[src/rtl/dm_pkg.sv]
// Shared definitions for the 1-to-4 demux and its upstream dispatcher.
package dm_pkg;

  localparam int CH_NUM = 4;
  localparam int SEL_W  = 2;

  typedef logic [SEL_W-1:0]  sel_t;
  typedef logic [CH_NUM-1:0] chan_vec_t;

endpackage

[src/rtl/dm_fifo.sv]
// Synchronous FIFO; one-cycle write-to-read latency, head read from registered storage.
// Backpressure: push ignored when full, pop ignored when empty; simultaneous push/pop at full/empty follows those guards.
module dm_fifo #(
  parameter  int WIDTH = 10,
  parameter  int DEPTH = 4,
  localparam int AW    = $clog2(DEPTH),
  localparam int LW    = AW + 1
) (
  input  logic             clk_i,
  input  logic             rst_i,
  input  logic             push_i,
  input  logic [WIDTH-1:0] wdata_i,
  input  logic             pop_i,
  output logic [WIDTH-1:0] rdata_o,
  output logic             full_o,
  output logic             empty_o,
  output logic [LW-1:0]    level_o
);

  logic [AW-1:0]    wr_ptr_q, wr_ptr_d;
  logic [AW-1:0]    rd_ptr_q, rd_ptr_d;
  logic [LW-1:0]    level_q, level_d;
  logic [WIDTH-1:0] mem_q [DEPTH];
  logic             do_push, do_pop;

  assign full_o  = (level_q == LW'(DEPTH));
  assign empty_o = (level_q == '0);
  assign level_o = level_q;
  assign do_push = push_i & ~full_o;
  assign do_pop  = pop_i & ~empty_o;

  // Empty head reads as zero so stale storage never leaks downstream.
  assign rdata_o = empty_o ? '0 : mem_q[rd_ptr_q];

  always_comb begin
    wr_ptr_d = wr_ptr_q;
    rd_ptr_d = rd_ptr_q;
    level_d  = level_q;
    if (do_push) wr_ptr_d = wr_ptr_q + AW'(1);
    if (do_pop)  rd_ptr_d = rd_ptr_q + AW'(1);
    case ({do_push, do_pop})
      2'b10:   level_d = level_q + LW'(1);
      2'b01:   level_d = level_q - LW'(1);
      default: level_d = level_q;
    endcase
  end

  always_ff @(posedge clk_i) begin
    if (rst_i) begin
      wr_ptr_q <= '0;
      rd_ptr_q <= '0;
      level_q  <= '0;
    end else begin
      wr_ptr_q <= wr_ptr_d;
      rd_ptr_q <= rd_ptr_d;
      level_q  <= level_d;
    end
  end

  always_ff @(posedge clk_i) begin
    if (do_push) mem_q[wr_ptr_q] <= wdata_i;
  end

endmodule

[src/rtl/dm_dispatch.sv]
// Tags upstream words with a channel (directed or round-robin), buffers them, presents head to the demux.
// Latency: accept edge N visible after edge N; retire only on the head channel's ready; in_ready drops when full.
module dm_dispatch
  import dm_pkg::*;
#(
  parameter  int WIDTH = 8,
  parameter  int DEPTH = 4,
  parameter  int CNT_W = 16,
  localparam int LW    = $clog2(DEPTH) + 1
) (
  input  logic             clk_i,
  input  logic             rst_i,
  input  logic             rr_mode_i,
  input  logic             in_valid_i,
  output logic             in_ready_o,
  input  logic [WIDTH-1:0] in_data_i,
  input  sel_t             in_dest_i,
  output logic             out_valid_o,
  output logic [WIDTH-1:0] out_din_o,
  output sel_t             out_sel_o,
  input  chan_vec_t        chan_ready_i,
  output logic [LW-1:0]    level_o,
  output logic [CNT_W-1:0] xfer_cnt_o
);

  typedef struct packed {
    logic [WIDTH-1:0] data;
    sel_t             sel;
  } entry_t;

  entry_t           wr_entry, head_entry;
  logic             fifo_full, fifo_empty;
  logic             acc, ret;
  sel_t             rr_ptr_q, rr_ptr_d;
  logic [CNT_W-1:0] xfer_cnt_q, xfer_cnt_d;

  assign in_ready_o  = ~fifo_full;
  assign out_valid_o = ~fifo_empty;
  assign acc         = in_valid_i & in_ready_o;
  // Head-of-line: only the head word's channel can release it.
  assign ret         = out_valid_o & chan_ready_i[out_sel_o];

  assign wr_entry.data = in_data_i;
  assign wr_entry.sel  = rr_mode_i ? rr_ptr_q : in_dest_i;

  assign out_din_o  = head_entry.data;
  assign out_sel_o  = head_entry.sel;
  assign xfer_cnt_o = xfer_cnt_q;

  dm_fifo #(
    .WIDTH ($bits(entry_t)),
    .DEPTH (DEPTH)
  ) u_fifo (
    .clk_i   (clk_i),
    .rst_i   (rst_i),
    .push_i  (acc),
    .wdata_i (wr_entry),
    .pop_i   (ret),
    .rdata_o (head_entry),
    .full_o  (fifo_full),
    .empty_o (fifo_empty),
    .level_o (level_o)
  );

  always_comb begin
    rr_ptr_d   = rr_ptr_q;
    xfer_cnt_d = xfer_cnt_q;
    if (acc && rr_mode_i) rr_ptr_d = rr_ptr_q + sel_t'(1);
    if (ret) xfer_cnt_d = xfer_cnt_q + CNT_W'(1);
  end

  always_ff @(posedge clk_i) begin
    if (rst_i) begin
      rr_ptr_q   <= '0;
      xfer_cnt_q <= '0;
    end else begin
      rr_ptr_q   <= rr_ptr_d;
      xfer_cnt_q <= xfer_cnt_d;
    end
  end

endmodule
[config.mk]
export PLATFORM = ihp-sg13g2
export DESIGN_NAME = dm_dispatch
export DESIGN_NICKNAME = d
export VERILOG_FILES = /design/src/rtl/dm_pkg.sv /design/src/rtl/dm_fifo.sv /design/src/rtl/dm_dispatch.sv
export SDC_FILE = /design/constraint.sdc
export NUM_CORES = 1
export LEC_CHECK = 0
export BUFFER_PORTS_ARGS = -buffer_cell sg13g2_buf_4
export CAP_MARGIN = 20
export CORE_UTILIZATION = 47
export CTS_CLUSTER_SIZE = 6
export DETAILED_ROUTE_END_ITERATION = 12
export GPL_TIMING_DRIVEN = 0
export HOLD_SLACK_MARGIN = 0.15
export MAX_ROUTING_LAYER = Metal4
export PLACE_DENSITY_LB_ADDON = 0.05
export SYNTH_ARGS = -nofsm -noshare
export SYNTH_HDL_FRONTEND = slang
export SYNTH_SLANG_ARGS = --single-unit
[constraint.sdc]
create_clock -name clk_i -period 3.9 [get_ports clk_i]
set_clock_uncertainty 0.05 [all_clocks]
set_input_delay 0.78 -clock clk_i [delete_from_list [all_inputs] [get_ports clk_i]]
set_output_delay 0.78 -clock clk_i [all_outputs]
set_load 0.1 [all_outputs]
==> results of run 1 <==
-- final timing paths --
path / startpoint / end / slack [ns] / depth (start not counted)
max: flip-flop / out_sel_o[1] / 1.42 / 5
min: u_fifo.mem_q[0][7] / u_fifo.mem_q[0][7] / 0.27 / 1
max reg2reg: flip-flop / xfer_cnt_o[9] / 1.51 / 12
min reg2reg: u_fifo.mem_q[0][7] / u_fifo.mem_q[0][7] / 0.27 / 1
-- cell families after synthesis --
family / after synthesis / share of synthesized area
xor gates and xnor gates: 21 / 0.05163
other: 1 / 0.001229
buffers and inverters: 22 / 0.04026
DFF: 67 / 0.5559
AOI/OAI and AO/OA: 12 / 0.01998
muxes: 55 / 0.2031
and+or+nand+nor: 82 / 0.1278
-- final cells by class --
class                   instances  area share
plain buffers                  15     0.02621
clock buffers                  17     0.05147
clock inverters                13    0.009292
multi-input cells             170      0.3121
inverters                       7    0.005004
flip-flops and latches         67      0.4310
tie cells                      67     0.06386
repair buffers                 59      0.1010
-- cells in the final DEF, fill, tap and decap left out, types with 2 or more instances in the layout --
| cell type | n |
|---|---|
| nand2_1 | 7 |
| nor2_1 | 23 |
| mux2_1 | 44 |
| tiehi | 67 |
| nand4_1 | 9 |
| inv_1 | 20 |
| nand3_1 | 13 |
| a21oi_1 | 5 |
| buf_2 | 2 |
| xnor2_1 | 3 |
| buf_4 | 48 |
| or3_1 | 2 |
| nand3b_1 | 2 |
| and3_1 | 4 |
| buf_1 | 21 |
| and2_1 | 15 |
| dfrbpq_1 | 67 |
| xor2_1 | 18 |
| mux4_1 | 10 |
| buf_8 | 19 |
| o21ai_1 | 5 |
-- layer usage --
layer	share of wire	global-route usage	wire (um)
Metal2	0.55	0.1641	5482
Metal3	0.44	0.1062	4398
Metal4	0.0039	0	39
Metal5	0	-	0
-- state kept, by name (all words and copies together) (netlist names), named ones only --
register / cells
u_fifo.rd_ptr_q: 2
rr_ptr_q: 2
u_fifo.level_o: 3
u_fifo.mem_q: 40
u_fifo.wr_ptr_q: 2
xfer_cnt_o: 16
-- worst max-delay path, stage by stage, from the launching register on --
cell      delay (ns)
dfrbpq_1        0.21
buf_16          0.09
buf_1           0.36
mux4_1          0.41
and2_1          0.11
buf_4           0.14
-- power by group --
group	internal (mW)	switching, mW
registers	1.13	0.0590
clock network	0.319	0.198
logic	0.316	0.401
-- Yosys cell counts --
library cell and instances:
nand2_2 1, nor3_2 1, nor2_1 23, xor2_1 18, o21ai_1 5, nor3_1 1
nand2_1 7, mux2_1 44, and3_2 1, buf_2 2, and3_1 4, nand4_1 9
inv_1 7, or3_1 2, buf_1 9, buf_16 1, nor4_1 1, and2_1 15
nand3_1 13, tiehi 1, a21oi_2 1, a21o_1 1, xnor2_1 3, or2_1 1
nand3b_1 2, dfrbpq_1 67, and4_1 1, mux2_2 1, a21oi_1 5, mux4_1 10
buf_8 3
==> flow_metrics.env, run 1 <==
export IMPL_power_density_cell_area_mw_per_mm2=317.6
export IMPL_finalSetupTns_ns=0
export IMPL_overflow=0
export IMPL_drv_fanout=1
export IMPL_dieArea_mm2=0.02163
export IMPL_fill_cells=597
export IMPL_maxCapViolations=0
export IMPL_synth_warnings=1
export IMPL_wl_per_cell_um=23.90
export IMPL_synth_seq_cells=67
export IMPL_cts_root_buf="buf_4"
export IMPL_syn_inst=260
export IMPL_min_path_type="reg2reg"
export IMPL_clkLatencyLatePin_ns=0.33
export IMPL_finalPower_mw=2.418
export IMPL_first_pass_iters=4
export IMPL_finalCritPeriodShare=0.6359
export IMPL_cp_data_required_time_ns=3.07
export IMPL_rsz0062_at_grt="false"
export IMPL_grt_use_total=0.09159
export IMPL_synth_largest_area_cell="dfrbpq_1"
export IMPL_numClockSinks=67
export IMPL_synth_cell_type_count=31
export IMPL_p_leak_nw=341.3
export IMPL_grt_pass1_vias=2369
export IMPL_crit_type="reg2out"
export IMPL_status="finished with violations"
export IMPL_numCtsBuffers=17
export IMPL_placed_area_mm2=0.007152
export IMPL_seq_area_frac_synth=0.5559
export IMPL_start_kind="flip-flop"
export IMPL_vias=2197
export IMPL_clk_pin_slew_ns=0.03
export IMPL_final_core_utilization=0.6238
export IMPL_vias_per_cell=5.294
export IMPL_initial_utilization=0.4837
export IMPL_cts_tree="built"
export IMPL_fin_cells=415
export IMPL_post_route_cells_drive_above_1_share=0.1807
export IMPL_dp_hpwl_mm=7.576
export IMPL_grt_first_pass_wirelength_mm=15.74
export IMPL_cp_arrival_ns=1.65
export IMPL_io_pin_count=49
export IMPL_antenna_cells=0
export IMPL_yosysTopAreaCellShare=0.5559
export IMPL_nets=422
export IMPL_syn_to_final_growth_pct=28.98
export IMPL_crit_fanout=8
export IMPL_worst_slew_pin_transition_ns=0.4537
export IMPL_gp_congestion=0.5919
export IMPL_fin_area_mm2=0.007615
export IMPL_grt_max_degree=17
export IMPL_avgSynthCellArea_um2=22.71
export IMPL_hold_slack_ns=0.2672
export IMPL_drtIter0Drc=75
export IMPL_antenna_found_initial=0
export IMPL_relSlewSlack=0.8190
export IMPL_hold_viol_final=0
export IMPL_setup_viol=0
export IMPL_place_ws_ns=1.493
export IMPL_port_buffers=47
export IMPL_h_tree_depth=4
export IMPL_fmax_mhz=403.2
export IMPL_totalWireLength_mm=9.920
export IMPL_register_area_mm2=0.003282
export IMPL_violations="max-fanout violations"
export IMPL_multi_input_area_mm2=0.002377
export IMPL_clockBufferDepth=2
export IMPL_die_h_um=147.1
export IMPL_dp_cells=385
export IMPL_tap_cells=0
export IMPL_postRouteAntennaNets=0
export IMPL_postCtsSetupRepairBufs=0
export IMPL_syn_cell_area_mm2=0.005904
export IMPL_ys_top_cells_by_area="dfrbpq_1 (56%), mux2_1 (14%), mux4_1 (6.5%)"
export IMPL_timing_final_ws_setup_ns=1.420
export IMPL_worst_setup_path_end_kind="primary output"
export IMPL_ir_drop_uv=4451
export IMPL_cts_resized=0
export IMPL_finalCriticalPeriod_ns=2.480
export IMPL_maxSlewViolCount=0
export IMPL_coreArea_mm2=0.01221
export IMPL_route_detailed_drc=0
export IMPL_cts_hold_buf=0
export IMPL_rows=29
export IMPL_die_x_um=147.1
No activity file was read; power rests on OpenSTA's default activity.
==> run 2, diff against run 1 <==
==> constraint.sdc (replaced) <==
create_clock -name clk_i -period 2.3 [get_ports clk_i]
set_clock_uncertainty 0.05 [all_clocks]
set_input_delay 0.46 -clock clk_i [delete_from_list [all_inputs] [get_ports clk_i]]
set_output_delay 0.46 -clock clk_i [all_outputs]
set_load 0.1 [all_outputs]
==> run 2 against run 1 <==
Net effect:
- the run still ends with max-fanout violations unresolved
- hold slack hardly changed
- global-route usage unchanged
- power rose by 70%
- sequential power rose by 70%
- die area unchanged
- largest power group unchanged
- wire length up 0.20%
- sequential cell count is the same
- design area rose by 0.24%
- critical path type is now reg2reg
- non-clock buffer count rose by 1
- combinational power rose by 70%
- register-to-register slack got worse by 1.3 ns
==> flow_metrics.env, run 2 (same netlist as run 1, synthesis figures left out) <==
export IMPL_tap_cells=0
export IMPL_clk_pin_slew_ns=0.03
export IMPL_drv_fanout=1
export IMPL_port_buffers=47
export IMPL_fill_cells=595
export IMPL_violations="max-fanout violations"
export IMPL_p_int_mw=2.991
export IMPL_vias=2187
export IMPL_dp_hpwl_mm=7.576
export IMPL_top_register="u_fifo.mem_q"
export IMPL_cts_root_buf="buf_4"
export IMPL_grt_first_pass_wirelength_mm=15.74
export IMPL_first_pass_iters=4
export IMPL_fin_cells=416
export IMPL_finalCritPeriodShare=0.9046
export IMPL_numCtsBuffers=17
export IMPL_crit_fanout=8
export IMPL_switching_share=0.2712
export IMPL_numClockSinks=67
export IMPL_cts_hold_buf=0
export IMPL_r2r_end="xfer_cnt_o[5]"
export IMPL_r2r_slack_ns=0.22
export IMPL_p_seq_frac=0.489
export IMPL_die_x_um=147.1
export IMPL_p_leak_nw=340.6
export IMPL_initial_utilization=0.4837
export IMPL_totalWireLength_mm=9.940
export IMPL_drtIter0Drc=70
export IMPL_rows=29
export IMPL_worst_setup_path_end_kind="flip-flop"
export IMPL_placed_area_mm2=0.007152
export IMPL_maxSlewViolCount=0
export IMPL_final_cell_mix="dfrbpq_1 (67), tiehi (67), buf_4 (49), mux2_1 (44), nor2_1 (23)"
export IMPL_fin_area_mm2=0.007633
export IMPL_rsz0062_at_grt="false"
export IMPL_grt_max_degree=17
export IMPL_antenna_found_initial=0
export IMPL_ir_drop_uv=8507
export IMPL_dp_cells=385
export IMPL_relSlewSlack=0.8800
export IMPL_power_density_cell_area_mw_per_mm2=537.7
export IMPL_vias_per_cell=5.257
export IMPL_pwr_share_comb=0.298
export IMPL_dieArea_mm2=0.02163
export IMPL_wl_metal4_um=39
export IMPL_crit_type="reg2reg"
export IMPL_postRouteAntennaNets=0
export IMPL_cp_data_required_time_ns=2.45
export IMPL_reg2reg_depth=11
export IMPL_io_pin_count=49
export IMPL_nets=423
export IMPL_maxCapViolations=0
export IMPL_clkLatencyLatePin_ns=0.33
export IMPL_clockBufferDepth=2
export IMPL_cts_tree="built"
export IMPL_overflow=0
export IMPL_finalCriticalPeriod_ns=2.081
export IMPL_routedLengthmetal2_mm=5.507
export IMPL_fmax_mhz=480.6
export IMPL_coreArea_mm2=0.01221
export IMPL_cp_arrival_ns=2.23
export IMPL_clkPwrFrac=0.213
export IMPL_min_path_type="reg2reg"
export IMPL_hold_viol_final=0
export IMPL_wl_metal3_mm=4.392
export IMPL_grt_use_total=0.09159
export IMPL_post_route_cells_drive_above_1_share=0.1875
export IMPL_syn_to_final_growth_pct=29.29
export IMPL_worst_slew_pin_transition_ns=0.3008
export IMPL_h_tree_depth=4
export IMPL_die_h_um=147.1
export IMPL_start_kind="flip-flop"
export IMPL_route_detailed_drc=0
export IMPL_hold_end="u_fifo.mem_q[0][7]"
export IMPL_gp_congestion=0.5919
export IMPL_setup_viol=0
export IMPL_wl_per_cell_um=23.89
export IMPL_grt_pass1_vias=2369
export IMPL_status="finished with violations"
export IMPL_antenna_cells=0
export IMPL_timing_final_ws_setup_ns=0.2193
export IMPL_p_switching_mw=1.113
export IMPL_largest_reg_flops=40
export IMPL_hp_start="u_fifo.mem_q[0][7]"
export IMPL_holdPathStages=1
export IMPL_place_ws_ns=-0.1071
## run 2: cell count changes in the layout (fill, tap and decap cells not counted), sizes merged
cell,previous run,this run
buf,91,92
## run 2: how the worst max path moves through the flow
| stage | to | slack [ns] | cells after the start |
|---|---|---|---|
| floorplan | u_fifo.mem_q[1][0] | 0.08 | 7 |
| CTS | xfer_cnt_o[9] | 0.08 | 12 |
| detailed placement | xfer_cnt_o[9] | -0.11 | 12 |
| global placement | u_fifo.mem_q[0][3] | 0.61 | 7 |
| global route | flip-flop | 0.03 | 12 |
| finish | xfer_cnt_o[5] | 0.22 | 11 |
## run 2: cell type report
cell class	instances	area (um^2)	share of cell area
tie	67	486.3	0.06370
multi-input combinational	170	2377	0.3114
clock inverter	13	70.76	0.009270
timing repair buffer	60	787.5	0.1032
sequential	67	3282	0.4300
buffer	15	199.6	0.02615
clock buffer	17	391.9	0.05134
inverter	7	38.10	0.004992
## run 2: power groups by stage
stage	combinational [mW]	clock, mW	sequential (mW)
after floorplan	0.865	0	2.06
after global placement	1.18	0	2.02
after detailed placement	1.22	0	2.03
after CTS	1.23	0.893	2.01
after global routing	1.30	0.944	2.03
final	1.22	0.874	2.01
## run 2: metal layers
metal | up-vias | part of all wire | global-route usage
Metal1 | 1211 | - | -
Metal3 | 12 | 0.44 | 0.1062
Metal4 | 0 | 0.0039 | 0
Metal2 | 964 | 0.55 | 0.1641
Metal5 | - | 0 | -
## run 2: critical path: stages, from the launching register on
cell and delay, ns:
dfrbpq_1 0.21, buf_16 0.09, buf_4 0.16, mux4_1 0.30, buf_2 0.10, mux2_2 0.16, a21oi_2 0.21, buf_8 0.14
buf_1 0.17, nand4_1 0.16, xor2_1 0.13, nor2_1 0.07
## run 2: stage by stage
step,hold WS [ns],setup TNS [ns],power (mW),util
5_1_grt,0.2598,0,4.275,0.6253
2_1_floorplan,0.2487,0,2.929,-
4_1_cts,0.2702,0,4.130,0.6240
3_3_place_gp,0.2531,0,3.199,0.5788
6_report,0.2672,0,4.105,0.6253
3_5_place_dp,0.2606,-0.7628,3.250,0.5859
## run 2: what timing repair did
item / in CTS / in global routing
setup buffers: 0 / 1
setup endpoints to repair: 10 / 9
cloned: 0 / 0
resized for setup: 1 / 2
==> run 3, diff against run 2 <==
--- a/config.mk
+++ b/config.mk
@@ -7,7 +7,7 @@
 export LEC_CHECK = 0
 export BUFFER_PORTS_ARGS = -buffer_cell sg13g2_buf_4
 export CAP_MARGIN = 20
-export CORE_UTILIZATION = 47
+export CORE_UTILIZATION = 57
 export CTS_CLUSTER_SIZE = 6
 export DETAILED_ROUTE_END_ITERATION = 12
 export GPL_TIMING_DRIVEN = 0
==> run 3 against run 2 <==
Net effect:
- the flow still finishes with violations (max-fanout violations)
- die area decreased by 14%
- via count down 1.4%
- fmax decreased by 3.2%
- sequential power hardly changed
- clock power increased by 1%
- critical path depth unchanged
- cell count increased by 0.24%
- critical endpoint unchanged
- largest power group unchanged
==> flow_metrics.env, run 3 (same netlist as run 1, synthesis figures left out) <==
export IMPL_grt_max_degree=17
export IMPL_initial_utilization=0.5931
export IMPL_wl_metal4_um=67
export IMPL_ir_drop_uv=5095
export IMPL_placed_area_mm2=0.007152
export IMPL_rsz0062_at_grt="false"
export IMPL_vias=2156
export IMPL_dp_cells=385
export IMPL_post_route_cells_drive_above_1_share=0.1823
export IMPL_die_h_um=136.8
export IMPL_p_seq_frac=0.490
export IMPL_fmax_mhz=465.3
export IMPL_totalWireLength_mm=9.627
export IMPL_tap_cells=0
export IMPL_maxSlewViolCount=0
export IMPL_wl_per_cell_um=23.09
export IMPL_postRouteAntennaNets=0
export IMPL_cts_root_buf="buf_4"
export IMPL_grt_first_pass_wirelength_mm=15.39
export IMPL_holdPathStages=1
export IMPL_cp_data_required_time_ns=2.46
export IMPL_cp_arrival_ns=2.31
export IMPL_finalCriticalPeriod_ns=2.149
export IMPL_gp_congestion=0.5999
export IMPL_dp_hpwl_mm=7.361
export IMPL_antenna_cells=0
export IMPL_p_int_mw=2.989
export IMPL_fin_cells=417
export IMPL_port_buffers=47
export IMPL_setup_viol=0
export IMPL_fin_area_mm2=0.007631
export IMPL_relSlewSlack=0.8843
export IMPL_violations="max-fanout violations"
export IMPL_pwr_share_comb=0.295
export IMPL_grt_use_total=0.1063
export IMPL_die_x_um=136.8
export IMPL_rows=26
export IMPL_coreArea_mm2=0.009954
export IMPL_maxCapViolations=0
export IMPL_p_leak_nw=200.8
export IMPL_r2r_slack_ns=0.15
export IMPL_start_kind="flip-flop"
export IMPL_drtIter0Drc=100
export IMPL_first_pass_iters=4
export IMPL_routedLengthmetal2_mm=5.393
export IMPL_overflow=0
export IMPL_numClockSinks=67
export IMPL_power_density_cell_area_mw_per_mm2=537.7
export IMPL_numCtsBuffers=17
export IMPL_hold_end="u_fifo.mem_q[2][5]"
export IMPL_clkPwrFrac=0.216
export IMPL_dieArea_mm2=0.01871
export IMPL_vias_per_cell=5.170
export IMPL_finalCritPeriodShare=0.9345
export IMPL_io_pin_count=49
export IMPL_hp_start="u_fifo.mem_q[2][5]"
export IMPL_r2r_end="xfer_cnt_o[5]"
export IMPL_p_switching_mw=1.114
export IMPL_cts_tree="built"
export IMPL_crit_type="reg2reg"
export IMPL_h_tree_depth=4
export IMPL_min_path_type="reg2reg"
export IMPL_clkLatencyLatePin_ns=0.33
export IMPL_status="finished with violations"
export IMPL_grt_pass1_vias=2425
export IMPL_reg2reg_depth=11
export IMPL_clockBufferDepth=2
export IMPL_largest_reg_flops=40
export IMPL_clk_pin_slew_ns=0.03
export IMPL_crit_fanout=8
export IMPL_hold_viol_final=0
export IMPL_antenna_found_initial=0
export IMPL_route_detailed_drc=0
export IMPL_final_cell_mix="dfrbpq_1 (67), tiehi (67), buf_4 (48), mux2_1 (44), nor2_1 (23)"
export IMPL_switching_share=0.2715
export IMPL_wl_metal3_mm=4.166
export IMPL_syn_to_final_growth_pct=29.26
export IMPL_top_register="u_fifo.mem_q"
export IMPL_worst_setup_path_end_kind="flip-flop"
export IMPL_worst_slew_pin_transition_ns=0.2900
export IMPL_nets=424
export IMPL_drv_fanout=1
==> run 3: critical path, stage by stage (launching register included) <==
cell      delay [ns]
dfrbpq_1        0.21
buf_16          0.09
buf_2           0.20
mux4_1          0.33
buf_1           0.10
mux2_2          0.16
a21oi_2         0.20
buf_8           0.13
buf_1           0.16
nand4_1         0.17
xor2_1          0.14
nor2_1          0.06
==> run 3: worst max path at each step <==
stage	endpoint	depth (start not counted)	slack [ns]	from
global placement	u_fifo.mem_q[1][5]	7	0.62	in_valid_i
floorplan	u_fifo.mem_q[1][0]	7	0.08	u_fifo.level_o[2]
CTS	xfer_cnt_o[6]	12	0.14	flip-flop
global route	flip-flop	13	0.003	flip-flop
finish	xfer_cnt_o[5]	11	0.15	flip-flop
detailed placement	xfer_cnt_o[6]	12	-0.03	flip-flop
==> run 3: layout make-up <==
class	count	area (um^2)
Timing Repair Buffer	61	785.6
Buffer	15	199.6
Sequential cell	67	3282
Inverter	7	38.10
Clock inverter	13	70.76
Fill cell	421	2322
Tie cell	67	486.3
Multi-Input combinational cell	170	2377
Clock buffer	17	391.9
==> run 3: timing repair <==
item	4_1_cts	5_1_grt
setup buffers	0	2
hold buffers	0	0
endpoints found under the setup margin	9	2
resized for setup	1	0
==> run 3: routing by layer <==
| layer | track usage | part of all wire |
|---|---|---|
| Metal2 | 0.1944 | 0.56 |
| Metal3 | 0.1196 | 0.43 |
| Metal4 | 0.0007605 | 0.0070 |
| Metal5 | - | 0 |
==> run 3: metrics by stage <==
stage / setup WS, ns / setup TNS [ns] / utilization / power [mW] / hold slack (ns)
floorplan: 0.08057 / 0 / - / 2.929 / 0.2487
global placement: 0.6225 / 0 / 0.7098 / 3.185 / 0.2586
detailed placement: -0.03076 / -0.1186 / 0.7186 / 3.235 / 0.2598
CTS: 0.1402 / 0 / 0.7652 / 4.119 / 0.2680
global route: 0.003049 / 0 / 0.7667 / 4.264 / 0.2534
finish: 0.1508 / 0 / 0.7667 / 4.103 / 0.2667
==> run 3: power by group through the flow <==
stage	logic (mW)	registers, mW	clock network (mW)
3_3_place_gp	1.17	2.02	0
3_5_place_dp	1.21	2.03	0
5_1_grt	1.28	2.03	0.954
4_1_cts	1.21	2.01	0.894
6_report	1.21	2.01	0.885
2_1_floorplan	0.865	2.06	0
